$ cat src/rtl/instr_sequencer.sv
// Multi-cycle fetch/decode/execute/memory/writeback sequencer owning the NZCV flag register.
// Optional feature macro: DMEM_TIMEOUT_EN (data-memory ack timeout with sticky err and ERR state).
module instr_sequencer #(
    parameter logic [3:0] FLAG_RESET     = 4'b0000,
    parameter int         TIMEOUT_CYCLES = 16
) (
    input  logic        clk,
    input  logic        rst_n,
    output logic        imem_req,
    input  logic        imem_ack,
    input  logic [31:0] instr,
    output logic [31:0] ir,
    input  logic [3:0]  alu_flags,
    output logic [3:0]  flags,
    output logic        alu_en,
    output logic        dmem_req,
    output logic        dmem_we,
    input  logic        dmem_ack,
    output logic        reg_we,
    output logic        pc_inc,
    output logic [2:0]  state,
    output logic        err
);

    typedef enum logic [2:0] {
        IDLE   = 3'd0,
        FETCH  = 3'd1,
        DECODE = 3'd2,
        EXEC   = 3'd3,
        MEM    = 3'd4,
`ifdef DMEM_TIMEOUT_EN
        WB     = 3'd5,
        ERR    = 3'd6
`else
        WB     = 3'd5
`endif
    } state_t;

    localparam logic [3:0] OP_CMP   = 4'b1011;
    localparam logic [3:0] OP_LOAD  = 4'b1101;
    localparam logic [3:0] OP_STORE = 4'b1110;
    localparam logic [3:0] OP_NOP   = 4'b1111;

    state_t      state_r;
    state_t      state_s;
    logic [31:0] ir_r;
    logic [3:0]  flags_r;
    logic        pc_inc_s;
    logic [3:0]  opcode_s;
    logic        set_flags_s;

    assign opcode_s    = ir_r[27:24];
    assign set_flags_s = ir_r[23];

    // Condition field evaluated against {N,Z,C,V}
    function automatic logic cond_pass(input logic [3:0] cond, input logic [3:0] f);
        logic n, z, c, v;
        {n, z, c, v} = f;
        case (cond)
            4'h0:    cond_pass = z;
            4'h1:    cond_pass = !z;
            4'h2:    cond_pass = c;
            4'h3:    cond_pass = !c;
            4'h4:    cond_pass = n;
            4'h5:    cond_pass = !n;
            4'h6:    cond_pass = v;
            4'h7:    cond_pass = !v;
            4'h8:    cond_pass = c && !z;
            4'h9:    cond_pass = !c || z;
            4'hA:    cond_pass = (n == v);
            4'hB:    cond_pass = (n != v);
            4'hC:    cond_pass = !z && (n == v);
            4'hD:    cond_pass = z || (n != v);
            4'hE:    cond_pass = 1'b1;
            default: cond_pass = 1'b0;
        endcase
    endfunction

    // Logical ops only touch N,Z; CMP always writes all four
    function automatic logic [3:0] next_flags(input logic [3:0] op, input logic s,
                                              input logic [3:0] cur, input logic [3:0] alu);
        case (op)
            4'h0, 4'h1, 4'h2, 4'h8, 4'h9, 4'hA: next_flags = s ? alu : cur;
            4'h3, 4'h4, 4'h5:                   next_flags = s ? {alu[3:2], cur[1:0]} : cur;
            4'hB:                               next_flags = alu;
            default:                            next_flags = cur;
        endcase
    endfunction

`ifdef DMEM_TIMEOUT_EN
    localparam logic [7:0] WAIT_LIMIT = 8'(TIMEOUT_CYCLES - 1);
    logic [7:0] wait_cnt_r;
    logic       err_r;
    logic       timeout_s;

    assign timeout_s = (state_r == MEM) && !dmem_ack && (wait_cnt_r == WAIT_LIMIT);
`endif

    // Next-state and transition-qualified pc advance
    always_comb begin
        state_s  = state_r;
        pc_inc_s = 1'b0;
        case (state_r)
            IDLE: begin
                state_s = FETCH;
            end
            FETCH: begin
                if (imem_ack) begin
                    state_s = DECODE;
                end else begin
                    state_s = FETCH;
                end
            end
            DECODE: begin
                if (!cond_pass(ir_r[31:28], flags_r) || (opcode_s == OP_NOP)) begin
                    pc_inc_s = 1'b1;
                    state_s  = FETCH;
                end else begin
                    state_s = EXEC;
                end
            end
            EXEC: begin
                if (opcode_s == OP_CMP) begin
                    pc_inc_s = 1'b1;
                    state_s  = FETCH;
                end else if ((opcode_s == OP_LOAD) || (opcode_s == OP_STORE)) begin
                    state_s = MEM;
                end else begin
                    state_s = WB;
                end
            end
            MEM: begin
                if (dmem_ack) begin
                    if (opcode_s == OP_STORE) begin
                        pc_inc_s = 1'b1;
                        state_s  = FETCH;
                    end else begin
                        state_s = WB;
                    end
`ifdef DMEM_TIMEOUT_EN
                end else if (timeout_s) begin
                    state_s = ERR;
`endif
                end else begin
                    state_s = MEM;
                end
            end
            WB: begin
                pc_inc_s = 1'b1;
                state_s  = FETCH;
            end
`ifdef DMEM_TIMEOUT_EN
            ERR: begin
                state_s = ERR;
            end
`endif
            default: begin
                state_s = IDLE;
            end
        endcase
    end

    // State, instruction register and NZCV flags
    always_ff @(posedge clk or negedge rst_n) begin
        if (!rst_n) begin
            state_r <= IDLE;
            ir_r    <= 32'h0000_0000;
            flags_r <= FLAG_RESET;
        end else begin
            state_r <= state_s;
            if ((state_r == FETCH) && imem_ack) begin
                ir_r <= instr;
            end
            if (state_r == EXEC) begin
                flags_r <= next_flags(opcode_s, set_flags_s, flags_r, alu_flags);
            end
        end
    end

`ifdef DMEM_TIMEOUT_EN
    // MEM wait counter, cleared whenever outside MEM; sticky timeout error
    always_ff @(posedge clk or negedge rst_n) begin
        if (!rst_n) begin
            wait_cnt_r <= 8'd0;
            err_r      <= 1'b0;
        end else begin
            if (state_r != MEM) begin
                wait_cnt_r <= 8'd0;
            end else if (!dmem_ack) begin
                wait_cnt_r <= wait_cnt_r + 8'd1;
            end
            if (timeout_s) begin
                err_r <= 1'b1;
            end
        end
    end

    assign err = err_r;
`else
    assign err = 1'b0;
`endif

    assign state    = state_r;
    assign ir       = ir_r;
    assign flags    = flags_r;
    assign imem_req = (state_r == FETCH);
    assign alu_en   = (state_r == EXEC);
    assign dmem_req = (state_r == MEM);
    assign dmem_we  = (state_r == MEM) && (opcode_s == OP_STORE);
    assign reg_we   = (state_r == WB);
    assign pc_inc   = pc_inc_s;

endmodule

$ cat config.mk
export PLATFORM = ihp-sg13g2
export DESIGN_NAME = instr_sequencer
export DESIGN_NICKNAME = d
export VERILOG_FILES = /design/src/rtl/instr_sequencer.sv
export SDC_FILE = /design/constraint.sdc
export NUM_CORES = 1
export LEC_CHECK = 0
export BUFFER_PORTS_ARGS = -buffer_cell sg13g2_buf_4
export CAP_MARGIN = 15
export CORE_MARGIN = 17
export CORE_UTILIZATION = 25
export CTS_CLUSTER_SIZE = 8
export DETAILED_ROUTE_END_ITERATION = 6
export GPL_TIMING_DRIVEN = 1
export MAX_ROUTING_LAYER = Metal4
export PLACE_DENSITY = 0.48
export SLEW_MARGIN = 20
export SYNTH_ARGS = -nofsm -noshare
export SYNTH_HDL_FRONTEND = slang
export SYNTH_SLANG_ARGS = --single-unit
$ cat constraint.sdc
create_clock -name clk -period 1 [get_ports clk]
set_clock_uncertainty 0.15 [all_clocks]
set_input_delay 0.15 -clock clk [delete_from_list [all_inputs] [get_ports clk]]
set_output_delay 0.15 -clock clk [all_outputs]
set_load 0.005 [all_outputs]
# == After elaboration in Yosys (flattened, before gate mapping) ==
# Cells that the tools add are included.
# classes
muxes,17
n_eq_ne,35
n_bitwise,1
reduce_logical,23
# ops
operator,count
"4-bit equality test, second input constant",14
"4-bit by 3-bit equality test with 1-bit output, second input constant",6
"4-bit by 2-bit equality test with 1-bit output, second input constant",4
1-bit case mux with 15 select lines,1
3-bit case mux with 5 select lines,1
4-bit case mux with 3 select lines,1
3-bit 2-to-1 mux,3
"4-bit by 1-bit equality test with 1-bit output, second input constant",2
4-bit zero test,2
4-bit 2-to-1 mux,2
4-bit AND reduction,2
"3-bit by 2-bit equality test with 1-bit output, second input constant",2
"3-bit equality test, second input constant",2
1-bit 2-to-1 mux,6
6-bit OR reduction,1
1-bit zero test,5
1-bit logical AND,4
1-bit logical OR,4
2-bit 2-to-1 mux,2
"2-bit != test, second input constant",2
1-bit case mux with 4 select lines,1
"3-bit by 1-bit equality test with 1-bit output, second input constant",1
3-bit zero test,1
3-bit nonzero test,1
6 further kinds,6
# word_totals
elab_cells,80
input_bits,40
output_inout_bits,46
reg_bits,39

# == Longest topological paths before layout ==
# Gate-level depths: netlist of run 1.
# logic_depth
word_depth,8
ltp_mapped,7
depth_no_buf,5

# == Worst setup path after synthesis of run 1 ==
# OpenSTA, ideal clock, no wires.
# synth_path
path_type,reg2out
start,reg ir_r[29] (netlist: ir[29])
end,out pc_inc
required_time_ns,0.700
t_arrival_ns,0.835
slack_ns,-0.135
stages_incl_launch_ff,6
cell_sequence,dfrbpq_1 -> mux2_1 -> xnor2_1 -> nor4_2 -> or4_1 -> o21ai_1
# synth_via
elab_chain_cells,7
elab_cells_between_ends,21
# synth_lines
element,line_no,rtl
from (decl),46,logic [31:0] ir_r;
from (signal assigned),172,ir_r <= instr;
4-bit equality test (tied with other cells),59,case (cond)
1-bit case mux with 15 select lines *,59,
1-bit 2-to-1 mux *,103,case (state_r)
1-bit zero test *,115,"if (!cond_pass(ir_r[31:28], flags_r) || (opcode_s == OP_NOP)) begin"
1-bit logical OR *,115,
1-bit 2-to-1 mux *,115,
1-bit case mux with 4 select lines *,103,
to (decl),20,"output logic pc_inc,"
# Mark *: on every way between the ends. The rest lies on a longest branch, timed or not. The select of a mux whose other input is x is not followed.

# == Final worst setup path of run 1 ==
# Same ends and word-level chain as after synthesis.

==> key figures, run 1 <==
Outcome
  • Outcome: finished, violations left
  • Failing checks: setup timing

STA
  • Final Max Tran Viols: 0
  • Tightest Pin Transition: 192 ps
  • Post-route minimum period: 1490 ps
  • Fmax: 0.671 GHz
  • Final setup violation count: 44
  • WHS: 33.2 ps
  • Slew Limit Headroom: 92.4%
  • Final Hold Fails: 0
  • Tcrit/Tclk final: 149%
  • Final setup TNS: -4890 ps
  • Max-fanout violation count: 0
  • RSZ-0062 raised after global routing: true
  • Final worst slack: -491 ps

Pwr
  • Pleak: 486 nW
  • Clk pwr share: 9.7%
  • Power Total: 8.18 mW
  • PD cells: 1320 mW/mm2
  • Total internal power: 6.22 mW
  • Net Switching: 1.96 mW
  • Sequential Power Share: 42.9%
  • Peak VDD IR: 16.9 mV
  • Sw Ratio: 23.9%
  • Combinational power share: 47.4%

Global routing
  • Vias in the first global route: 1,959
  • Overflow after GRT: 0
  • First-pass GRT wire length: 13,100 um
  • Initial antenna violation count: 0
  • Largest net degree at the start of global routing: 9
  • GRT Util Overall: 7.39%

Critical path
  • Critical path data required time: 700 ps
  • Crit Path Class: register to output port
  • CP delay by family, top: simple AND/OR/NAND/NOR gates
  • Worst path slowest cell: dfrbpq_2
  • CP max FO: 4
  • Worst setup SP type: register
  • Crit path largest cell delay: 210 ps
  • Critical path cell sequence: mux2_1, xnor2_1, nor4_2, or4_1, o21ai_1, buf_4
  • Crit path buffers/inverters: 1
  • R2R cell count: 7
  • CP endpoint kind: output port
  • Critical path arrival: 1190 ps
  • Levels on crit path: 6

Synthesis
  • Synth Instances: 150
  • XOR/XNOR share of the synthesized area: 1.74%
  • Number of synthesis warnings: 1
  • Dominant combinational cell family by area after synthesis: multiplexers
  • Synth Register Bits: 39
  • Syn nets: 190
  • Post-Syn Area per Cell: 22.3 um2
  • Sequential share of the synthesized area: 57.1%
  • Prevailing post-synth register cell: dfrbpq_1
  • Post-Syn Area: 0.00335 mm2
  • Post-synthesis mux area share: 19.0%
  • Complex-gate fraction of the synthesized area: 4.82%
  • Yosys cell types: 30
  • Simple-gate share of the synthesized area: 12.5%

Place
  • GP Congestion: 0.637
  • Setup slack at placement: -246 ps
  • Buffers on Ports: 84
  • DP HPWL: 6640 um

Clocking
  • Cts bufs inserted: 9
  • CTS root buffer: buf_4
  • Reg clk slew, reported paths: 50 ps
  • Clock sink total: 39
  • Insertion delay to the later sink of the worst-skew pair: 230 ps
  • CTS Buffer Depth: 2
  • CTS tree: done
  • H-tree depth: 3

Hold path
  • Hold depth: 4
  • Hold Crit Class: input pin to register

Layout
  • Antenna cells: 0
  • Layout fillers: 781
  • Utilization after layout: 47.5%
  • Share of cells above drive strength 1: 45.7%
  • Nets: 385
  • Area of the multi-input gates: 0.00132 mm2
  • Area grow syn2layout: 85.5%
  • FF+latch area: 0.00193 mm2

Routing
  • Via density: 4.78
  • Routed WL: 8470 um
  • Drt drc: 0
  • DRT antenna net count: 0
  • Vias after detailed routing: 1,672
  • Mean routed wirelength per cell: 24.2 um
  • Initial DRC Count: 55
  • Drt first pass iters: 4

Floorplan
  • Site row count: 30
  • I/O pins: 86
  • Die Span Y: 150 um
  • DIE WIDTH: 150 um
  • Core ar.: 0.0131 mm2
  • Die area: 0.0224 mm2
  • Well Taps: 0
  • Initial core utilization: 25.6%

Run
  • MaxCap Viol Count: 0
[worst register-to-register path: stages, from the launching register on]
cell      delay (ps)
dfrbpq_2         200
buf_8             80
nand3_1           50
buf_1             90
buf_1             80
a21oi_2           60
o21ai_1          150
mux2_1           190
[final cells by class]
type                    count  area share, %
flip-flops and latches     39           31.1
multi-input cells          97           21.3
tie cells                   1          0.117
clock buffers              15           2.81
clock inverters             1         0.0877
repair buffers            190           44.0
inverters                   7          0.673
[stage by stage]
step,instance area (um2),std cells
final,6210,350
after global routing,6210,350
after CTS,6080,347
after detailed placement,5050,288
after global placement,5050,288
after floorplan,3370,150
[Yosys cell counts (4+ instances only)]
cell	number	area share (%)
inv_1	7	1.1
nand2b_1	4	1.1
nor2_1	6	1.3
nand4_1	4	1.3
dfrbpq_1	39	57
buf_8	4	2.8
nand2_1	6	1.3
a22oi_1	4	1.3
mux2_1	34	18
o21ai_1	11	3.0
nor2b_1	5	1.4
[cells by family after synthesis]
group           count (synthesis)
other cells                     1
simple gates                   41
compound gates                 17
xor+xnor                        4
flops                          39
buf+inv                        13
mux                            35
[registers in the layout (all words and copies together), names as in the netlist]
name	flops
ir	32
state	3
flags	4
[path summary, 6_finish.rpt]
| path | from | to | slack [ps] |
|---|---|---|---|
| max reg2reg | ir[25]$_DFFE_PN0P_ | flags[2]$_DFFE_PN0P_ | -160 |
| min in group asynchronous | rst_n | ir[17]$_DFFE_PN0P_ | 80 |
| max in group asynchronous | rst_n | ir[20]$_DFFE_PN0P_ | 460 |
| max | ir[29]$_DFFE_PN0P_ | pc_inc | -490 |
| min | dmem_ack | state[2]$_DFF_PN0_ | 30 |
| min reg2reg | ir[2]$_DFFE_PN0P_ | ir[2]$_DFFE_PN0P_ | 170 |
[cells in the final DEF (no fill, tap or decap), types with 3 or more instances in the layout]
master         count
nand2_1            3
o21ai_1           11
dfrbpq_1          29
buf_1             39
buf_2             18
nand2_2            3
a22oi_1            4
nand4_1            4
nor2b_2            3
buf_4             90
dfrbpq_2          10
dlygate4sd3_1     36
buf_8             20
inv_1              6
mux2_1            34
nor2_2             4
nor2_1             3
nand2b_1           4
[routing by layer]
| metal | wire length (um) | global-route usage [%] | vias to the layer above |
|---|---|---|---|
| Metal5 | 0 | - | - |
| Metal4 | 1 | 0 | 0 |
| Metal3 | 3540 | 8.41 | 2 |
| Metal2 | 4930 | 13.5 | 709 |
| Metal1 | - | - | 961 |
[power groups by stage]
stage | registers (mW) | logic (mW) | clock network [mW]
after global routing | 3.58 | 4.21 | 0.904
after floorplan | 3.57 | 1.32 | 0
final | 3.51 | 3.88 | 0.792
after detailed placement | 3.51 | 3.25 | 0
after global placement | 3.50 | 3.26 | 0
after CTS | 3.51 | 3.74 | 0.836
[what timing repair did]
item / in CTS / in global routing
setup endpoints to repair: 49 / 52
hold buffers: 36 / 0
setup buffers: 7 / 5
pin swaps: 11 / 4
cloned: 0 / 0
hold endpoints to repair: 36 / 0
gates resized for setup: 38 / 21
Power figures use the tool's default switching activity.
==> inputs of run 2 (changes only) <==
--- a/config.mk
+++ b/config.mk
@@ -8,12 +8,12 @@
 export BUFFER_PORTS_ARGS = -buffer_cell sg13g2_buf_4
 export CAP_MARGIN = 15
 export CORE_MARGIN = 17
-export CORE_UTILIZATION = 25
+export CORE_UTILIZATION = 44
 export CTS_CLUSTER_SIZE = 8
 export DETAILED_ROUTE_END_ITERATION = 6
 export GPL_TIMING_DRIVEN = 1
 export MAX_ROUTING_LAYER = Metal4
-export PLACE_DENSITY = 0.48
+export PLACE_DENSITY = 0.77
 export SLEW_MARGIN = 20
 export SYNTH_ARGS = -nofsm -noshare
 export SYNTH_HDL_FRONTEND = slang
==> key figures, run 2 (synthesis gave the netlist of run 1 again) <==
STA
  • Final worst slack: -579 ps
  • Max-fanout violation count: 0
  • Post-route minimum period: 1580 ps
  • Tightest Pin Transition: 248 ps
  • Final Hold Fails: 0
  • Fmax: 0.633 GHz
  • Slew Limit Headroom: 90.1%
  • WHS: 36.0 ps
  • Final Max Tran Viols: 0
  • Tcrit/Tclk final: 158%
  • Final setup violation count: 46
  • RSZ-0062 raised after global routing: true

Global routing
  • GRT Util Overall: 13.1%
  • Vias in the first global route: 2,026
  • First-pass GRT wire length: 14,800 um
  • Overflow after GRT: 0
  • Largest net degree at the start of global routing: 9
  • Initial antenna violation count: 0

Layout
  • Antenna cells: 0
  • Most frequent cells in the layout: 90 x buf_4, 46 x buf_1, 37 x dlygate4sd3_1
  • Area of the multi-input gates: 0.00133 mm2
  • Max reg flops: 32
  • Area grow syn2layout: 92.5%
  • Utilization after layout: 89.1%
  • Layout fillers: 173
  • Share of cells above drive strength 1: 45.4%
  • FF+latch area: 0.00193 mm2
  • Most common cell after layout, fill and taps aside: buf_4
  • Nets: 396

Clocking
  • CTS Buffer Depth: 2
  • Cts bufs inserted: 9
  • Reg clk slew, reported paths: 50 ps
  • Insertion delay to the later sink of the worst-skew pair: 230 ps
  • CTS tree: done
  • Clock sink total: 39
  • CTS root buffer: buf_4
  • H-tree depth: 3

Hold path
  • WHS Endpoint: state[0]$_DFF_PN0_
  • HP Start: dmem_ack
  • Hold depth: 3
  • Hold Crit Class: input pin to register

Routing
  • Routed WL: 12,500 um
  • Mean routed wirelength per cell: 34.5 um
  • DRT antenna net count: 0
  • Drt first pass iters: 4
  • Vias after detailed routing: 2,163
  • Initial DRC Count: 155
  • Drt drc: 0
  • Via density: 5.99

Pwr
  • Peak VDD IR: 23.8 mV
  • PD cells: 1380 mW/mm2
  • Pleak: 141 nW

Critical path
  • R2R Path End: flags[3]$_DFFE_PN0P_
  • Worst r2r src: ir[25]$_DFFE_PN0P_
  • Crit Path Class: register to output port
  • Critical path data required time: 700 ps
  • R2R cell count: 8
  • CP endpoint kind: output port
  • Critical path arrival: 1280 ps
  • CP max FO: 5
  • Worst setup SP type: register
  • Reg2reg setup slack: -380 ps

Floorplan
  • Initial core utilization: 46.3%
  • Core ar.: 0.00722 mm2
  • I/O pins: 86
  • DIE WIDTH: 121 um
  • Die Span Y: 121 um
  • Site row count: 22
  • Die area: 0.0147 mm2
  • Well Taps: 0

Outcome
  • Outcome: finished, violations left
  • Failing checks: setup timing

Place
  • Buffers on Ports: 84
  • GP Congestion: 0.631
  • Setup slack at placement: -231 ps
  • DP HPWL: 6440 um

Run
  • MaxCap Viol Count: 0
[run 2: cell count changes in the layout (fill, tap and decap cells not counted), sizes merged]
cell         previous run  this run
buf                   169       179
dlygate4sd3            36        37
[run 2: per-stage QoR]
step / area (um2) / std cells / TNS [ps] / power (mW)
after floorplan: 3370 / 150 / -365 / 4.89
after global placement: 5040 / 290 / -2750 / 6.67
after detailed placement: 5040 / 290 / -3120 / 6.76
after CTS: 6080 / 352 / -5560 / 7.98
after global routing: 6440 / 361 / -10790 / 9.29
final: 6440 / 361 / -8870 / 8.91
[run 2: power breakdown]
| group | switching, mW | total, mW | internal (mW) |
|---|---|---|---|
| clock | 0.408 | 0.809 | 0.401 |
| combinational | 1.66 | 4.51 | 2.85 |
| sequential | 0.394 | 3.59 | 3.20 |
[run 2: metal layers]
layer / global-route usage, % / part of all wire, % / wire length, um
Metal4: 0.452 / 7.8 / 966
Metal5: - / 0 / 0
Metal3: 11.5 / 33 / 4100
Metal2: 27.8 / 59 / 7390
[run 2: worst max-delay path by stage]
stage,start,to,cells past startpoint
2_1_floorplan,ir[29]$_DFFE_PN0P_,pc_inc,5
3_3_place_gp,ir[29]$_DFFE_PN0P_,pc_inc,6
3_5_place_dp,ir[31]$_DFFE_PN0P_,pc_inc,6
4_1_cts,ir[29]$_DFFE_PN0P_,pc_inc,6
5_1_grt,ir[29]$_DFFE_PN0P_,pc_inc,7
6_report,ir[29]$_DFFE_PN0P_,pc_inc,7
[run 2: what timing repair did]
item | CTS | global route
pin swaps | 10 | 10
setup buffers | 10 | 16
hold buffers | 37 | 0
endpoints found under the setup margin | 46 | 50
cloned | 0 | 0
hold endpoints to repair | 37 | 0
gates resized for setup | 25 | 45
[run 2: cell type report]
class | count | area share (%)
clock inverters | 1 | 0.0845
flip-flops and latches | 39 | 30.0
clock buffers | 15 | 2.70
tie cells | 1 | 0.113
repair buffers | 201 | 45.9
multi-input cells | 97 | 20.6
inverters | 7 | 0.620
[run 2: worst max-delay path, stage by stage, from the launching register on]
cell and delay (ps):
dfrbpq_2 220, buf_1 90, nand2b_1 90, nand4_1 210
a21oi_1 180, or4_1 130, o21ai_1 60, buf_4 80
==> inputs of run 3 (changes only) <==
--- a/config.mk
+++ b/config.mk
@@ -14,6 +14,7 @@
 export GPL_TIMING_DRIVEN = 1
 export MAX_ROUTING_LAYER = Metal4
 export PLACE_DENSITY = 0.77
+export SKIP_CTS_REPAIR_TIMING = 1
 export SLEW_MARGIN = 20
 export SYNTH_ARGS = -nofsm -noshare
 export SYNTH_HDL_FRONTEND = slang
==> key figures, run 3 (synthesis gave the netlist of run 1 again) <==
Clocking
  • CTS Buffer Depth: 2
  • Reg clk slew, reported paths: 50 ps
  • CTS root buffer: buf_4
  • CTS tree: done
  • Clock sink total: 39
  • H-tree depth: 3
  • Insertion delay to the later sink of the worst-skew pair: 230 ps
  • Cts bufs inserted: 9

Layout
  • Max reg flops: 32
  • Area grow syn2layout: 89.9%
  • Antenna cells: 0
  • Most frequent cells in the layout: 92 x buf_4, 48 x buf_1, 37 x dlygate4sd3_1
  • Share of cells above drive strength 1: 45.2%
  • Utilization after layout: 87.9%
  • Most common cell after layout, fill and taps aside: buf_4
  • Nets: 398
  • Non-Filler Instances: 363
  • Fin area: 0.00635 mm2

Outcome
  • Outcome: finished, violations left
  • Failing checks: setup timing

Pwr
  • Peak VDD IR: 12.9 mV
  • PD cells: 1340 mW/mm2
  • Clk pwr share: 9.2%
  • Net Switching: 2.23 mW
  • Combinational power share: 49.0%
  • Pleak: 140 nW
  • Power Total: 8.54 mW
  • Sw Ratio: 26.2%
  • Total internal power: 6.30 mW
  • Sequential Power Share: 41.8%

Hold path
  • HP Start: dmem_ack
  • Hold Crit Class: input pin to register
  • Hold depth: 3
  • WHS Endpoint: state[0]$_DFF_PN0_

Place
  • DP Area: 0.00504 mm2
  • GP Congestion: 0.631
  • Setup slack at placement: -231 ps
  • DP HPWL: 6440 um
  • Buffers on Ports: 84
  • Post-Place Cells: 290

Routing
  • DRT antenna net count: 0
  • Via density: 5.58
  • Vias after detailed routing: 2,025
  • Mean routed wirelength per cell: 29.2 um
  • Routed WL: 10,600 um
  • Initial DRC Count: 114
  • Drt drc: 0
  • Drt first pass iters: 4

STA
  • RSZ-0062 raised after global routing: true
  • Post-route minimum period: 1490 ps
  • Final Hold Fails: 0
  • Final setup violation count: 46
  • WHS: 24.7 ps
  • Tcrit/Tclk final: 149%
  • Final Max Tran Viols: 0
  • Slew Limit Headroom: 90.2%
  • Tightest Pin Transition: 246 ps
  • Max-fanout violation count: 0
  • Fmax: 0.673 GHz
  • Final setup TNS: -8030 ps
  • Final worst slack: -486 ps

Critical path
  • CP max FO: 5
  • Critical path data required time: 700 ps
  • CP endpoint kind: output port
  • Worst path slowest cell: dfrbpq_2
  • Worst r2r src: ir[25]$_DFFE_PN0P_
  • Crit path largest cell delay: 210 ps
  • Critical path cell sequence: mux2_1, xnor2_1, nor4_2, or4_1, o21ai_1, buf_4
  • Reg2reg setup slack: -320 ps
  • Crit Path Class: register to output port
  • Critical path arrival: 1190 ps
  • Worst setup SP type: register
  • R2R cell count: 7
  • R2R Path End: flags[1]$_DFFE_PN0P_

Global routing
  • Metal2 Usage GRT: 20.9%
  • Metal4 Usage GRT: 0%
  • Vias in the first global route: 1,806
  • GRT Util Overall: 10.4%
  • Busiest grt layer: Metal2
  • Overflow after GRT: 0
  • First-pass GRT wire length: 11,900 um
  • GRT Metal3 Usage: 10.3%
  • Initial antenna violation count: 0
  • Largest net degree at the start of global routing: 9

Run
  • MaxCap Viol Count: 0

Floorplan
  • Die Span Y: 121 um
  • DIE WIDTH: 121 um
  • I/O pins: 86
  • Well Taps: 0
  • Site row count: 22
  • Die area: 0.0147 mm2
  • Core ar.: 0.00722 mm2
  • Initial core utilization: 46.3%
## run 3: cell types whose count changed in the layout (fill, tap and decap cells not counted), sizes merged
cell  delta
buf      +2
## run 3: area by class of cell
type / count / area (um2)
clock buffers: 15 / 174
clock inverters: 1 / 5.44
fillers: 194 / 871
inverters: 7 / 41.7
multi-input cells: 97 / 1320
flip-flops and latches: 39 / 1930
tie cells: 1 / 7.26
repair buffers: 203 / 2870
## run 3: worst max path at each step
stage	depth (start not counted)	endpoint	startpoint	slack, ps
after floorplan	5	pc_inc	ir[29]$_DFFE_PN0P_	-90
after global placement	6	pc_inc	ir[29]$_DFFE_PN0P_	-220
after detailed placement	6	pc_inc	ir[31]$_DFFE_PN0P_	-230
after CTS	6	pc_inc	ir[31]$_DFFE_PN0P_	-490
after global routing	6	pc_inc	ir[30]$_DFFE_PN0P_	-590
final	6	pc_inc	ir[29]$_DFFE_PN0P_	-490
## run 3: worst max-delay path: cells and delay by family (launching register included)
kind            cells  cell delay (ps)
compound gates      1              100
xor+xnor            1              110
buf+inv             1              110
flops               1              210
mux                 1              170
simple gates        2              250
## run 3: power groups by stage
stage	Clock, mW	Combinational, mW	Sequential, mW
2_1_floorplan	0	1.32	3.57
3_3_place_gp	0	3.18	3.50
3_5_place_dp	0	3.24	3.52
4_1_cts	0.771	3.24	3.51
5_1_grt	0.879	4.43	3.63
6_report	0.789	4.18	3.57
## run 3: routing by layer
layer	up-vias	routed length [um]
Metal5	-	0
Metal4	0	308
Metal3	55	3600
Metal2	988	6670
Metal1	982	-
